`src/rtl/mem_pkg.sv`:
```
// Shared definitions for the MEM stage and the MEM/WB pipeline register.
//   mem_state_e       : MEM-stage access FSM state (IDLE=0, WAIT=1)
//   DATA_W_DEF        : default data/address width
//   REG_W_DEF         : default register-index width
//   BUBBLE_*          : control values loaded into MEM/WB when a bubble is inserted
package mem_pkg;

  localparam int unsigned DATA_W_DEF = 32;
  localparam int unsigned REG_W_DEF  = 5;

  typedef enum logic {
    IDLE = 1'b0,
    WAIT = 1'b1
  } mem_state_e;

  localparam logic BUBBLE_REG_WRITE  = 1'b0;
  localparam logic BUBBLE_MEM_TO_REG = 1'b0;

endpackage

```
`src/rtl/mem_wb_reg.sv`:
```
// MEM/WB pipeline bundle register with bubble insertion.
// Loads the bundle every cycle; when bubble=1 the writeback controls are
// forced to their bubble values so the slot retires without side effects.
// Ports:
//   clk, rst_n            : clock, asynchronous active-low reset
//   bubble                : force writeback controls inactive this edge
//   *_d                   : bundle to be registered
//   *_q                   : registered bundle toward WB
module mem_wb_reg
  import mem_pkg::*;
#(
  parameter int unsigned DATA_W = DATA_W_DEF,
  parameter int unsigned REG_W  = REG_W_DEF
) (
  input  logic              clk,
  input  logic              rst_n,
  input  logic              bubble,
  input  logic [DATA_W-1:0] pc_next_d,
  input  logic [DATA_W-1:0] alu_result_d,
  input  logic [DATA_W-1:0] read_data_d,
  input  logic              mem_to_reg_d,
  input  logic              reg_write_d,
  input  logic [REG_W-1:0]  write_register_d,
  output logic [DATA_W-1:0] pc_next_q,
  output logic [DATA_W-1:0] alu_result_q,
  output logic [DATA_W-1:0] read_data_q,
  output logic              mem_to_reg_q,
  output logic              reg_write_q,
  output logic [REG_W-1:0]  write_register_q
);

  always_ff @(posedge clk or negedge rst_n) begin
    if (!rst_n) begin
      pc_next_q        <= '0;
      alu_result_q     <= '0;
      read_data_q      <= '0;
      mem_to_reg_q     <= 1'b0;
      reg_write_q      <= 1'b0;
      write_register_q <= '0;
    end else begin
      pc_next_q        <= pc_next_d;
      alu_result_q     <= alu_result_d;
      read_data_q      <= read_data_d;
      write_register_q <= write_register_d;
      if (bubble) begin
        mem_to_reg_q <= BUBBLE_MEM_TO_REG;
        reg_write_q  <= BUBBLE_REG_WRITE;
      end else begin
        mem_to_reg_q <= mem_to_reg_d;
        reg_write_q  <= reg_write_d;
      end
    end
  end

endmodule

```
`src/rtl/mem_stage_ctrl.sv`:
```
// MEM stage of the 5-stage MIPS pipeline.
// Issues data-memory accesses over a req/ack handshake, stalls upstream while
// an access is outstanding (bounded by MAX_WAIT), resolves branch/jump
// redirect and registers the MEM/WB bundle.
// Ports:
//   clk, rst_n                 : clock, asynchronous active-low reset
//   *_MEM inputs               : EX/MEM bundle (address, store data, controls)
//   dmem_req/we/addr/wdata     : registered memory request
//   dmem_ack/rdata             : memory completion pulse and read data
//   stall_MEM                  : freeze PC, IF/ID, ID/EX, EX/MEM
//   PCSrc_MEM                  : take redirect this cycle
//   *_WB outputs               : registered MEM/WB bundle
//   mem_err                    : sticky error (read+write together, or timeout)
module mem_stage_ctrl
  import mem_pkg::*;
#(
  parameter int unsigned DATA_W   = DATA_W_DEF,
  parameter int unsigned REG_W    = REG_W_DEF,
  parameter int unsigned MAX_WAIT = 15
) (
  input  logic              clk,
  input  logic              rst_n,
  input  logic [DATA_W-1:0] PC_next_MEM,
  input  logic [DATA_W-1:0] ALU_result_MEM,
  input  logic [DATA_W-1:0] Read_Data_2_MEM,
  input  logic              Branch_MEM,
  input  logic              Jump_MEM,
  input  logic              Zero_MEM,
  input  logic              MemRead_MEM,
  input  logic              MemWrite_MEM,
  input  logic              MemToReg_MEM,
  input  logic              RegWrite_MEM,
  input  logic [REG_W-1:0]  Write_register_MEM,
  output logic              dmem_req,
  output logic              dmem_we,
  output logic [DATA_W-1:0] dmem_addr,
  output logic [DATA_W-1:0] dmem_wdata,
  input  logic              dmem_ack,
  input  logic [DATA_W-1:0] dmem_rdata,
  output logic              stall_MEM,
  output logic              PCSrc_MEM,
  output logic [DATA_W-1:0] PC_next_WB,
  output logic [DATA_W-1:0] ALU_result_WB,
  output logic [DATA_W-1:0] Read_data_WB,
  output logic              MemToReg_WB,
  output logic              RegWrite_WB,
  output logic [REG_W-1:0]  Write_register_WB,
  output logic              mem_err
);

  localparam int unsigned      CNT_W   = $clog2(MAX_WAIT + 1);
  localparam logic [CNT_W-1:0] CNT_MAX = CNT_W'(MAX_WAIT);

  mem_state_e        state, state_next;
  logic [CNT_W-1:0]  wait_cnt;
  logic              access;
  logic              issue;
  logic              finish;
  logic              timeout;
  logic              timeout_err;
  logic              wb_bubble;
  logic [DATA_W-1:0] read_data_d;

  always_ff @(posedge clk or negedge rst_n) begin
    if (!rst_n) state <= IDLE;
    else        state <= state_next;
  end

  always_comb begin
    access      = MemRead_MEM | MemWrite_MEM;
    state_next  = state;
    issue       = 1'b0;
    finish      = 1'b0;
    timeout     = 1'b0;
    timeout_err = 1'b0;
    stall_MEM   = 1'b0;
    wb_bubble   = 1'b0;
    read_data_d = '0;
    case (state)
      IDLE: begin
        if (access) begin
          issue      = 1'b1;
          stall_MEM  = 1'b1;
          wb_bubble  = 1'b1;
          state_next = WAIT;
        end
      end
      WAIT: begin
        timeout = (wait_cnt == CNT_MAX);
        if (dmem_ack || timeout) begin
          finish     = 1'b1;
          state_next = IDLE;
          // An ack landing on the timeout cycle still counts as a completion.
          timeout_err = timeout & ~dmem_ack;
          if (dmem_ack && !dmem_we) read_data_d = dmem_rdata;
        end else begin
          stall_MEM = 1'b1;
          wb_bubble = 1'b1;
        end
      end
      default: state_next = IDLE;
    endcase
    PCSrc_MEM = ((Branch_MEM & Zero_MEM) | Jump_MEM) & ~stall_MEM;
  end

  always_ff @(posedge clk or negedge rst_n) begin
    if (!rst_n) begin
      dmem_req   <= 1'b0;
      dmem_we    <= 1'b0;
      dmem_addr  <= '0;
      dmem_wdata <= '0;
      wait_cnt   <= '0;
      mem_err    <= 1'b0;
    end else if (issue) begin
      dmem_req   <= 1'b1;
      dmem_we    <= MemWrite_MEM;
      dmem_addr  <= ALU_result_MEM;
      dmem_wdata <= Read_Data_2_MEM;
      wait_cnt   <= '0;
      if (MemRead_MEM && MemWrite_MEM) mem_err <= 1'b1;
    end else if (finish) begin
      dmem_req <= 1'b0;
      if (timeout_err) mem_err <= 1'b1;
    end else if (state == WAIT) begin
      wait_cnt <= wait_cnt + CNT_W'(1);
    end
  end

  mem_wb_reg #(
    .DATA_W (DATA_W),
    .REG_W  (REG_W)
  ) u_mem_wb_reg (
    .clk              (clk),
    .rst_n            (rst_n),
    .bubble           (wb_bubble),
    .pc_next_d        (PC_next_MEM),
    .alu_result_d     (ALU_result_MEM),
    .read_data_d      (read_data_d),
    .mem_to_reg_d     (MemToReg_MEM),
    .reg_write_d      (RegWrite_MEM),
    .write_register_d (Write_register_MEM),
    .pc_next_q        (PC_next_WB),
    .alu_result_q     (ALU_result_WB),
    .read_data_q      (Read_data_WB),
    .mem_to_reg_q     (MemToReg_WB),
    .reg_write_q      (RegWrite_WB),
    .write_register_q (Write_register_WB)
  );

endmodule

```
`config.mk`:
```
export PLATFORM = asap7
export DESIGN_NAME = mem_stage_ctrl
export DESIGN_NICKNAME = d
export VERILOG_FILES = /design/src/rtl/mem_pkg.sv /design/src/rtl/mem_wb_reg.sv /design/src/rtl/mem_stage_ctrl.sv
export SDC_FILE = /design/constraint.sdc
export NUM_CORES = 1
export LEC_CHECK = 0
export ABC_AREA = 1
export BUFFER_PORTS_ARGS = -buffer_cell BUFx2_ASAP7_75t_R
export CORE_MARGIN = 2
export CORE_UTILIZATION = 49
export CORNER = BC
export CTS_CLUSTER_DIAMETER = 50
export DETAILED_ROUTE_END_ITERATION = 6
export PLACE_DENSITY = 0.81
export SLEW_MARGIN = 10
export SYNTH_ARGS = -nofsm -noshare
export SYNTH_HDL_FRONTEND = slang
export SYNTH_SLANG_ARGS = --single-unit
```
`constraint.sdc`:
```
# times in ps, capacitances in fF
create_clock -name clk -period 200 [get_ports clk]
set_input_delay 30 -clock clk [delete_from_list [all_inputs] [get_ports clk]]
set_output_delay 30 -clock clk [all_outputs]
set_load 3 [all_outputs]
```
Yosys cells after proc, flatten, opt, wreduce, memory -nomap -nowiden --
Index checks and enable logic that the tools add are counted.
Storage, ports and cells: register bits 175, bits of input ports 143, output and inout port bits 172
Cells by class: $add $sub $neg 1, eq/ne operators 3, muxes and demuxes 22, bitwise operators 8, reduce and logical (&&, ||, !) cells 9
Operators by type and width (count):
- $mux W32 | 3
- $mux W1 | 15
- $mux W4 | 3
- $reduce_bool A2 Y1 | 3
- $add A4 B1 Y4 const B | 1
- $eq A4 B4 Y1 const B | 1
- $and A1 B1 Y1 | 3
- $not A1 Y1 | 3
- $reduce_and A3 Y1 | 1
- $logic_and A1 B1 Y1 | 2
- $ne A2 B1 Y1 const B | 1
- $ne A2 B2 Y1 const B | 1
- $or A1 B1 Y1 | 2
- $pmux W1 S2 | 1
- $reduce_and A2 Y1 | 1
- $logic_not A1 Y1 | 1
- $logic_or A1 B1 Y1 | 1

Logic depth before layout (Yosys ltp) --
Gate-level depths: netlist (run 1).
depth after elaboration 7, mapped depth 6, gate-level depth less buffers 5

Hierarchy --
Synthesis (run 1) repeated with hierarchy kept, for this count alone.
Unflattened totals: cell total of the unflattened synthesis 561, area total of the unflattened synthesis 94.726 um^2
Modules (own cells, without submodules):
- mem_stage_ctrl | times used 1, cells each 350, area an instance 50.724 um^2, seq. area each 27.294 um^2
- mem_wb_reg | times used 1, cells each 211, area an instance 44.002 um^2, seq. area each 39.045 um^2

Worst setup path after synthesis (run 1) --
Ideal clock, no wire load.
kind flip-flop to output port, start reg state, end out PCSrc_MEM, data arrival time 133.3 ps, setup slack 36.7 ps, cell stages (with the launch flop) 6, buffers on the path 2, cells stage by stage DFFASRHQNx1 BUFx6f OAI21x1 BUFx6f NAND2x2 NOR2x1
Between the ends: cells in the longest elaborated chain, start to end 4
RTL lines:
- from (decl) | line mem_stage_ctrl.sv:54 | mem_state_e state, state_next;
- from (signal assigned) | line mem_stage_ctrl.sv:66 | else state <= state_next;
- $not A1 Y1
- $pmux W1 S2 * | line mem_stage_ctrl.sv:79 | case (state)
- named net stall_MEM | line mem_stage_ctrl.sv:40 | output logic stall_MEM,
- $not A1 Y1 * | line mem_stage_ctrl.sv:103 | PCSrc_MEM = ((Branch_MEM & Zero_MEM) | Jump_MEM) & ~stall_MEM;
- $and A1 B1 Y1 * | line mem_stage_ctrl.sv:103
- to (decl) | line mem_stage_ctrl.sv:41 | output logic PCSrc_MEM,
The timed path passes the listed nets; every way through them passes the cells marked *.

Worst setup path in the final report (run 1) --
start reg wait_cnt[0], end out PCSrc_MEM
Between the ends: cells in the longest elaborated chain, start to end 6
RTL lines:
- from (decl) | line mem_stage_ctrl.sv:55 | logic [CNT_W-1:0] wait_cnt;
- from (signal assigned) | line mem_stage_ctrl.sv:125 | wait_cnt <= wait_cnt + CNT_W'(1);
- $eq A4 B4 Y1 | line mem_stage_ctrl.sv:89 | timeout = (wait_cnt == CNT_MAX);
- $logic_or A1 B1 Y1 | line mem_stage_ctrl.sv:90 | if (dmem_ack || timeout) begin
- $mux W1 | line mem_stage_ctrl.sv:90
- $pmux W1 S2 | line mem_stage_ctrl.sv:79
- $not A1 Y1 | line mem_stage_ctrl.sv:103
- $and A1 B1 Y1 | line mem_stage_ctrl.sv:103
No other way between the ends.

==> key figures, run 1 <==
Synth
  – Mean Syn Cell Area: 0.166 µm²
  – Netlist cell types: 20
  – Synth top area share: 70.7%
  – Post-Synthesis Cells: 566
  – Count leader, synth: INVx1
  – Ys async rst share: 100%
  – Post-synthesis simple-gate area fraction: 11.2%
  – Main combinational cell family by area after synthesis: simple AND/OR/NAND/NOR gates
  – Synth warnings: 1
  – Post-synthesis compound-gate area fraction: 7.49%
  – Adder-Cell Fraction of Synth Area: 0%
  – Sequential area share after synthesis: 70.7%
  – Area leader, netlist: DFFASRHQNx1
  – XOR/XNOR Fraction of Synth Area: 0%
  – Syn Std Cell Area: 93.8 µm²
  – Synth area leaders: DFFASRHQNx1 (71%), AND2x2 (9.1%), INVx1 (8.3%)
  – Ys flop type: DFFASRHQNx1
  – Commonest cells in the netlist: INVx1 (178), DFFASRHQNx1 (175), AND2x2 (98)
  – #FFs+latches synth: 175

Status
  – Outcome: complete, but fails checks
  – Failing checks: negative setup slack

Final layout
  – Final Cell Area: 160 µm²
  – Area Overhead vs Synth: 70.9%
  – Share of cells above drive strength 1: 57.8%
  – N_diodes: 0
  – Layout net count: 1593

GRT
  – GR Util All Layers: 11.7%
  – Largest net degree at the start of global routing: 42
  – GRT overflow: 0
  – Vias in the first global route: 7839
  – First-pass GRT wire length: 4650 µm

Worst hold path
  – WHS Path Cells: 4
  – Hold Path Origin: dmem_rdata[23]
  – Hold Crit Class: input port to flip-flop
  – WHS Endpoint: u_mem_wb_reg.read_data_q[23]

Drt
  – DRC: 0
  – Vias/cell: 5.93
  – TritonRoute pass-1 iters: 4
  – Drt total wl: 3730 µm
  – DR WL/cell: 2.38 µm
  – Via count: 9270
  – DR iter-0 viols: 177
  – Post-route ant nets: 0

Floorplanning
  – Initial core utilization: 50.4%
  – Chip height: 17.8 µm
  – DIE AREA: 318 µm²
  – Row count: 50
  – Die Span X: 17.8 µm
  – I/O pin count: 315
  – Placeable Area: 186 µm²

Timing
  – Post-route minimum period: 214 ps
  – Final Hold Fails: 0
  – Final Cycle Share: 107%
  – Setup Viol. Count Final: 2
  – Final slew viol count: 0
  – Peak Freq: 4670 MHz
  – RSZ-0062 raised after global routing: true
  – Clk_skew: 4.64 ps
  – Setup TNS: -22.3 ps
  – Final worst slack: -14.3 ps
  – Slew HR: 72.0%
  – Worst-Margin Slew: 89.7 ps

Setup path
  – Worst Path Buf+Inv: 2
  – Worst-path fanout max: 3
  – R2r startpoint: state
  – Cell family with most CP delay: flip-flops
  – Critical path startpoint category: flip-flop
  – Setup Crit Path Kind: flip-flop to output pin
  – Arrival time at the worst endpoint: 184 ps
  – R2R Setup Slk: 12 ps
  – R2R cell count: 6
  – Worst path cell trace: INVx1, NAND2x1, OAI21x1, NAND2x2, NOR2x1, BUFx3
  – Slowest CP cell: DFFASRHQNx1
  – CP Capture Type: output pin
  – Crit path depth: 6
  – Worst EP required: 170 ps
  – Reg2reg end: dmem_addr[13]
  – CP max stage delay: 44 ps

CTS
  – Clock Latency Late Sink: 62 ps
  – CTS H-tree depth: 4
  – CTS Buffer Depth: 2
  – Reg clk slew, reported paths: 16 ps
  – CTS tree: built
  – Clock Root Buffer: BUFx4
  – TritonCTS Sinks: 175
  – Clock buffer count from CTS: 17

Power and ir drop
  – PD cells: 25800 nW/µm²
  – Leakage: 73.8 nW
  – Worst IR drop on VDD: 9.43 mV
  – Total power draw: 4.13 mW

Placement
  – Routability congestion estimate from global placement: 0.575
  – Port Buffers: 314
  – HPWL after DPL: 1980 µm
  – Placement Cell Area: 127 µm²

Job
  – Max Cap Viol: 0
==> worst register-to-register path, stage by stage, from the launching register on <==
cell         delay, ps
DFFASRHQNx1         45
BUFx3               20
OAI21x1             13
BUFx3               19
INVx3                7
BUFx6f              17
AO21x1              50
==> where the power goes <==
part           total [mW]  switching [mW]  internal [mW]  leakage, nW
clock                1.10           0.553          0.546         4.37
combinational        1.55           0.821          0.733         49.4
sequential           1.48          0.0886           1.39         20.0
==> stage by stage <==
| stage | utilization, % | worst slack [ps] | std cells | hold WS, ps |
|---|---|---|---|---|
| floorplan | - | 36.7 | 740 | 13.1 |
| global placement | 68.1 | 21.9 | 1148 | 31.1 |
| detailed placement | 68.1 | 19.2 | 1148 | 31.1 |
| CTS | 80.8 | -15.8 | 1426 | -20.9 |
| global route | 86.2 | -22.7 | 1563 | -0.372 |
| finish | 86.2 | -14.3 | 1563 | 1.93 |
==> layout by cell type, fill, tap and decap left out <==
master        instances
AND2x2               98
AND3x1                5
AO21x1               65
AO21x2                1
AO31x2                1
AOI21x1               2
BUFx10               16
BUFx2               687
BUFx3                19
BUFx4                 1
BUFx6f                4
BUFx8                 1
CKINVDCx5p33          3
CKINVDCx6p67          1
DFFASRHQNx1         175
INVx1               178
INVx3                 5
INVx4                 2
INVx5                 3
NAND2x1               5
NAND2x2               1
NOR2x1                7
NOR3x1                2
OA21x2                2
OA31x2                1
OAI21x1               3
TIEHIx1             175
==> how the worst max path moves through the flow <==
stage | startpoint | end | slack (ps)
3_5_place_dp | state | PCSrc_MEM | 19
2_1_floorplan | state | PCSrc_MEM | 37
3_3_place_gp | state | PCSrc_MEM | 22
5_1_grt | wait_cnt[0] | PCSrc_MEM | -23
4_1_cts | wait_cnt[0] | PCSrc_MEM | -16
6_report | wait_cnt[0] | PCSrc_MEM | -14
==> metal layers <==
| layer | vias to the layer above | wire [µm] | GRT usage, % |
|---|---|---|---|
| M3 | 1161 | 1800 | 23.7 |
| M4 | 178 | 726 | 6.71 |
| M6 | 2 | 0 | 0 |
| M2 | 4737 | 1000 | 23.3 |
| M1 | 3188 | - | - |
| M5 | 4 | 194 | 4.10 |
| M7 | - | 0 | 0 |
==> registers in the layout, summed over array words and instances, names as in the netlist, 4 cells and up <==
| signal | count |
|---|---|
| u_mem_wb_reg.pc_next_q | 32 |
| u_mem_wb_reg.alu_result_q | 32 |
| wait_cnt | 4 |
| dmem_wdata | 32 |
| u_mem_wb_reg.read_data_q | 32 |
| u_mem_wb_reg.write_register_q | 5 |
| dmem_addr | 32 |
==> kinds of logic (layout without fill, tap and decap cells) <==
group,count (synthesis),count (layout)
compound gates,75,75
buf+inv,197,920
flops,175,175
other cells,1,175
simple gates,118,118
==> timing repair <==
action | in CTS | in global routing
gates cloned | 0 | 0
hold endpoints to repair | 195 | 97
resized for setup | 1 | 0
pin swaps | 4 | 2
hold buffers | 239 | 135
endpoints found under the setup margin | 2 | 2
setup buffers | 7 | 2
==> layout make-up <==
type	instances	area [µm²]
clock inverter	13	2.08
multi-input combinational	193	17.6
tap	100	2.92
clock buffer	19	3.62
fill	585	25.6
timing repair buffer	709	52.3
inverter	179	7.86
sequential	175	66.3
tie	175	7.65
Power figures use the tool's default switching activity.
==> run 2: changes to the inputs <==
--- a/config.mk
+++ b/config.mk
@@ -12,3 +12,2 @@
 export CORNER = BC
-export CTS_CLUSTER_DIAMETER = 50
 export DETAILED_ROUTE_END_ITERATION = 6
--- a/constraint.sdc
+++ b/constraint.sdc
@@ -4,2 +4,2 @@
 set_output_delay 30 -clock clk [all_outputs]
-set_load 3 [all_outputs]
+set_load 2 [all_outputs]
==> key figures, run 2 (synthesized netlist as in run 1, its figures left out) <==
Status
  – Outcome: complete, but fails checks
  – Failing checks: negative setup slack

Setup path
  – R2R cell count: 6
  – Slowest CP cell: DFFASRHQNx1
  – CP Capture Type: output pin
  – Setup Crit Path Kind: flip-flop to output pin
  – CP max stage delay: 44 ps
  – Critical path startpoint category: flip-flop
  – Worst path cell trace: INVx1, NAND2x1, OAI21x1, NAND2x2, NOR2x1, BUFx3
  – Arrival time at the worst endpoint: 185 ps
  – R2R Setup Slk: 13 ps
  – Reg2reg end: dmem_addr[12]
  – Worst-path fanout max: 3
  – Worst EP required: 170 ps
  – R2r startpoint: state

GRT
  – GR Util All Layers: 11.9%
  – First-pass GRT wire length: 4730 µm
  – Largest net degree at the start of global routing: 43
  – Vias in the first global route: 8005
  – GRT overflow: 0

Final layout
  – N_diodes: 0
  – Fillers: 609
  – Area of the multi-input gates: 17.6 µm²
  – Share of cells above drive strength 1: 57.5%
  – Util after Layout: 85.9%
  – Leading cell type in the layout, fill and taps excluded: BUFx2
  – Reg area: 66.3 µm²
  – Area Overhead vs Synth: 70.3%
  – Commonest cells after routing, fill and taps aside: BUFx2 (676), INVx1 (178), DFFASRHQNx1 (175), TIEHIx1 (175), AND2x2 (98)
  – Layout net count: 1583

CTS
  – Clock Latency Late Sink: 62 ps
  – Reg clk slew, reported paths: 15 ps
  – CTS Buffer Depth: 2
  – TritonCTS Sinks: 175
  – Clock Root Buffer: BUFx4
  – CTS H-tree depth: 4
  – CTS tree: built
  – Clock buffer count from CTS: 17

Drt
  – Post-route ant nets: 0
  – Via count: 9466
  – DR WL/cell: 2.45 µm
  – Drt total wl: 3810 µm
  – TritonRoute pass-1 iters: 4
  – DRC: 0
  – Vias/cell: 6.10
  – DR iter-0 viols: 238

Worst hold path
  – Hold Path Origin: dmem_rdata[22]
  – WHS Path Cells: 4
  – WHS Endpoint: u_mem_wb_reg.read_data_q[22]
  – Hold Crit Class: input port to flip-flop

Timing
  – Final worst slack: -15.1 ps
  – Peak Freq: 4650 MHz
  – Final Cycle Share: 108%
  – Setup Viol. Count Final: 2
  – Final slew viol count: 0
  – Slew HR: 64.3%
  – Final Hold Fails: 0
  – Fin Hold WS: 2.63 ps
  – Worst-Margin Slew: 114 ps
  – Setup TNS: -26.0 ps
  – Clk_skew: 4.04 ps
  – RSZ-0062 raised after global routing: true
  – Post-route minimum period: 215 ps

Job
  – Max Cap Viol: 0

Floorplanning
  – Chip height: 17.8 µm
  – Die Span X: 17.8 µm
  – Placeable Area: 186 µm²
  – Row count: 50
  – Initial core utilization: 50.4%
  – DIE AREA: 318 µm²
  – I/O pin count: 315

Placement
  – Port Buffers: 314
  – HPWL after DPL: 2010 µm
  – Routability congestion estimate from global placement: 0.580

Power and ir drop
  – Leakage: 73.5 nW
  – Worst IR drop on VDD: 10.3 mV
  – Total power draw: 4.02 mW
  – PD cells: 25200 nW/µm²
==> run 2: cell types whose count changed in the layout (fill, tap and decap cells not counted), sizes merged <==
cell	previous run	this run
BUF	728	717
==> run 2: power by group <==
| part | internal [mW] | total, mW | switching, mW |
|---|---|---|---|
| Sequential | 1.39 | 1.48 | 0.0916 |
| Clock | 0.524 | 1.07 | 0.548 |
| Combinational | 0.729 | 1.47 | 0.737 |
| Total | 2.64 | 4.02 | 1.38 |
==> run 2: worst max-delay path by stage <==
stage	start	endpoint	slack (ps)	cells past startpoint
finish	wait_cnt[0]	PCSrc_MEM	-15	6
global route	wait_cnt[0]	PCSrc_MEM	-23	6
CTS	wait_cnt[3]	PCSrc_MEM	-13	6
detailed placement	state	PCSrc_MEM	22	5
global placement	state	PCSrc_MEM	24	5
floorplan	state	PCSrc_MEM	42	5
==> run 2: per-stage QoR <==
step	std cells	setup slack, ps	area (µm²)
after CTS	1426	-13.4	150
after global placement	1149	23.8	127
after detailed placement	1149	22.4	127
final	1552	-15.1	160
after floorplan	740	41.5	101
after global routing	1552	-23.0	160
==> run 2: repair_timing <==
action                     CTS  global route
gates cloned                 0             0
hold endpoints to repair   203           123
setup endpoints to repair    2             2
resized for setup            1             0
hold buffers               239           124
setup buffers                7             2
pin swaps                    4             3
==> run 2: per-layer routing <==
layer  wire [µm]  global-route usage [%]  vias up
M1             -                       -     3167
M2           995                    22.6     4839
M3          1900                    24.4     1269
M4           722                    7.46      189
M5           185                    3.89        2
M6             0                       0        0
M7             0                       0        -
==> run 2: critical path: cells and delay by family, from the launching register on <==
| family | cells | cell delay (ps) |
|---|---|---|
| DFF | 1 | 44 |
| and+or+nand+nor | 3 | 31 |
| AOI/OAI and AO/OA | 1 | 18 |
| buffers and inverters | 2 | 27 |
==> run 2: area by class of cell <==
class / count / share of cell area (%)
Inverter: 179 / 4.92
Tap cell: 100 / 1.83
Clock buffer: 18 / 2.16
Clock inverter: 13 / 1.30
Tie cell: 175 / 4.79
Timing Repair Buffer: 699 / 32.5
Sequential cell: 175 / 41.5
Multi-Input combinational cell: 193 / 11.0
==> run 3: changes to the inputs <==
- PLACE_DENSITY: 0.81 -> not set
- PLACE_DENSITY_LB_ADDON: not set -> 0.05
==> key figures, run 3 (synthesized netlist as in run 1, its figures left out) <==
Final layout
  – Cell Count, Final, Fillers Out: 1580
  – Leading cell type in the layout, fill and taps excluded: BUFx2
  – N_diodes: 0
  – Share of cells above drive strength 1: 58.3%
  – Fillers: 669
  – Layout net count: 1611
  – Area Overhead vs Synth: 71.8%
  – Reg area: 66.3 µm²
  – Final Cell Area: 161 µm²
  – Area of the multi-input gates: 17.6 µm²
  – Commonest cells after routing, fill and taps aside: BUFx2 (702), INVx1 (178), DFFASRHQNx1 (175), TIEHIx1 (175), AND2x2 (98)

Floorplanning
  – I/O pin count: 315
  – Row count: 50
  – Die Span X: 17.8 µm
  – Initial core utilization: 50.4%
  – DIE AREA: 318 µm²
  – Chip height: 17.8 µm
  – Placeable Area: 186 µm²

Drt
  – Post-route ant nets: 0
  – DR iter-0 viols: 208
  – Vias/cell: 5.74
  – DR WL/cell: 2.17 µm
  – TritonRoute pass-1 iters: 4
  – Drt total wl: 3430 µm
  – Via count: 9074
  – DRC: 0

Status
  – Outcome: complete, but fails checks
  – Failing checks: negative setup slack

GRT
  – First-pass GRT wire length: 4230 µm
  – GR Util All Layers: 10.5%
  – Vias in the first global route: 7775
  – Gr busiest metal: M3
  – Grt M2 use: 19.6%
  – GRT overflow: 0
  – Largest net degree at the start of global routing: 33
  – Grt M4 use: 5.43%
  – M3 Use GR: 21.5%

Setup path
  – CP Capture Type: output pin
  – Worst path cell trace: NOR2x1, OAI21x1, NAND2x2, NOR2x1, BUFx3
  – Worst-path fanout max: 3
  – Worst EP required: 170 ps
  – Critical path startpoint category: flip-flop
  – Arrival time at the worst endpoint: 185 ps
  – Slowest CP cell: DFFASRHQNx1
  – CP most frequent cell: NOR2x1
  – R2R cell count: 6
  – Setup Crit Path Kind: flip-flop to output pin
  – CP max stage delay: 51 ps

Timing
  – Final slew viol count: 0
  – Final Cycle Share: 107%
  – RSZ-0062 raised after global routing: true
  – Clk_skew: 3.72 ps
  – Final Hold Fails: 0
  – Fin Hold WS: 0.740 ps
  – Peak Freq: 4650 MHz
  – Slew HR: 70.9%
  – Post-route minimum period: 215 ps
  – Final worst slack: -15.0 ps
  – Worst-Margin Slew: 93.2 ps
  – Setup Viol. Count Final: 2

Power and ir drop
  – Leakage: 74.9 nW
  – Worst IR drop on VDD: 10.3 mV
  – PD cells: 24800 nW/µm²
  – Total power draw: 4.00 mW

Placement
  – Port Buffers: 314
  – HPWL after DPL: 1930 µm
  – Placed Cells: 1151
  – Placement Cell Area: 127 µm²
  – Routability congestion estimate from global placement: 0.551

Job
  – Max Cap Viol: 0

CTS
  – CTS Buffer Depth: 2
  – TritonCTS Sinks: 175
  – Clock Latency Late Sink: 62 ps
  – CTS H-tree depth: 4
  – Clock buffer count from CTS: 17
  – CTS tree: built
  – Reg clk slew, reported paths: 15 ps
  – Clock Root Buffer: BUFx4

Worst hold path
  – Hold Crit Class: input port to async pin
-- run 3: metrics by stage --
step | setup WS [ps] | setup TNS, ps | utilization, %
5_1_grt | -23.1 | -38.7 | 86.7
2_1_floorplan | 41.5 | 0 | -
3_5_place_dp | 23.4 | 0 | 68.3
3_3_place_gp | 26.1 | 0 | 68.3
4_1_cts | -14.7 | -23.7 | 80.6
6_report | -15.0 | -22.3 | 86.7
-- run 3: what timing repair did --
action,CTS,global route
setup buffers,6,4
pin swaps,3,2
endpoints found under the setup margin,2,2
hold buffers,239,149
hold endpoints to repair,199,101
resized for setup,1,0
-- run 3: per-layer routing --
| metal | part of all wire (%) | wire [µm] |
|---|---|---|
| M2 | 27 | 927 |
| M3 | 52 | 1790 |
| M4 | 15 | 501 |
| M5 | 6.4 | 219 |
| M6 | 0 | 0 |
| M7 | 0 | 0 |
-- run 3: final cells by class --
| cell class | count | area share (%) |
|---|---|---|
| clock buffers | 20 | 2.29 |
| clock inverters | 11 | 0.760 |
| inverters | 179 | 4.88 |
| multi-input cells | 193 | 10.9 |
| flip-flops and latches | 175 | 41.2 |
| well taps | 100 | 1.81 |
| tie cells | 175 | 4.75 |
| repair buffers | 727 | 33.4 |
-- run 3: final timing paths --
path	end	slack [ps]	start
max in group asynchronous	u_mem_wb_reg.alu_result_q[5]	157	rst_n
min reg2reg	mem_err	38	mem_err
max reg2reg	dmem_wdata[14]	13	state
max	PCSrc_MEM	-15	state
min in group clk	u_mem_wb_reg.read_data_q[23]	1	dmem_rdata[23]
min	u_mem_wb_reg.read_data_q[20]	0.7	rst_n
-- run 3: critical path, delay by kind of cell, from the launching register on --
kind | cells | cell delay, ps
and+or+nand+nor | 3 | 39
buffers and inverters | 1 | 15
AOI/OAI and AO/OA | 1 | 16
DFF | 1 | 51
-- run 3: power breakdown --
part	internal (mW)	switching (mW)
clock network	0.543	0.524
registers	1.39	0.0840
logic	0.748	0.714
total	2.68	1.32
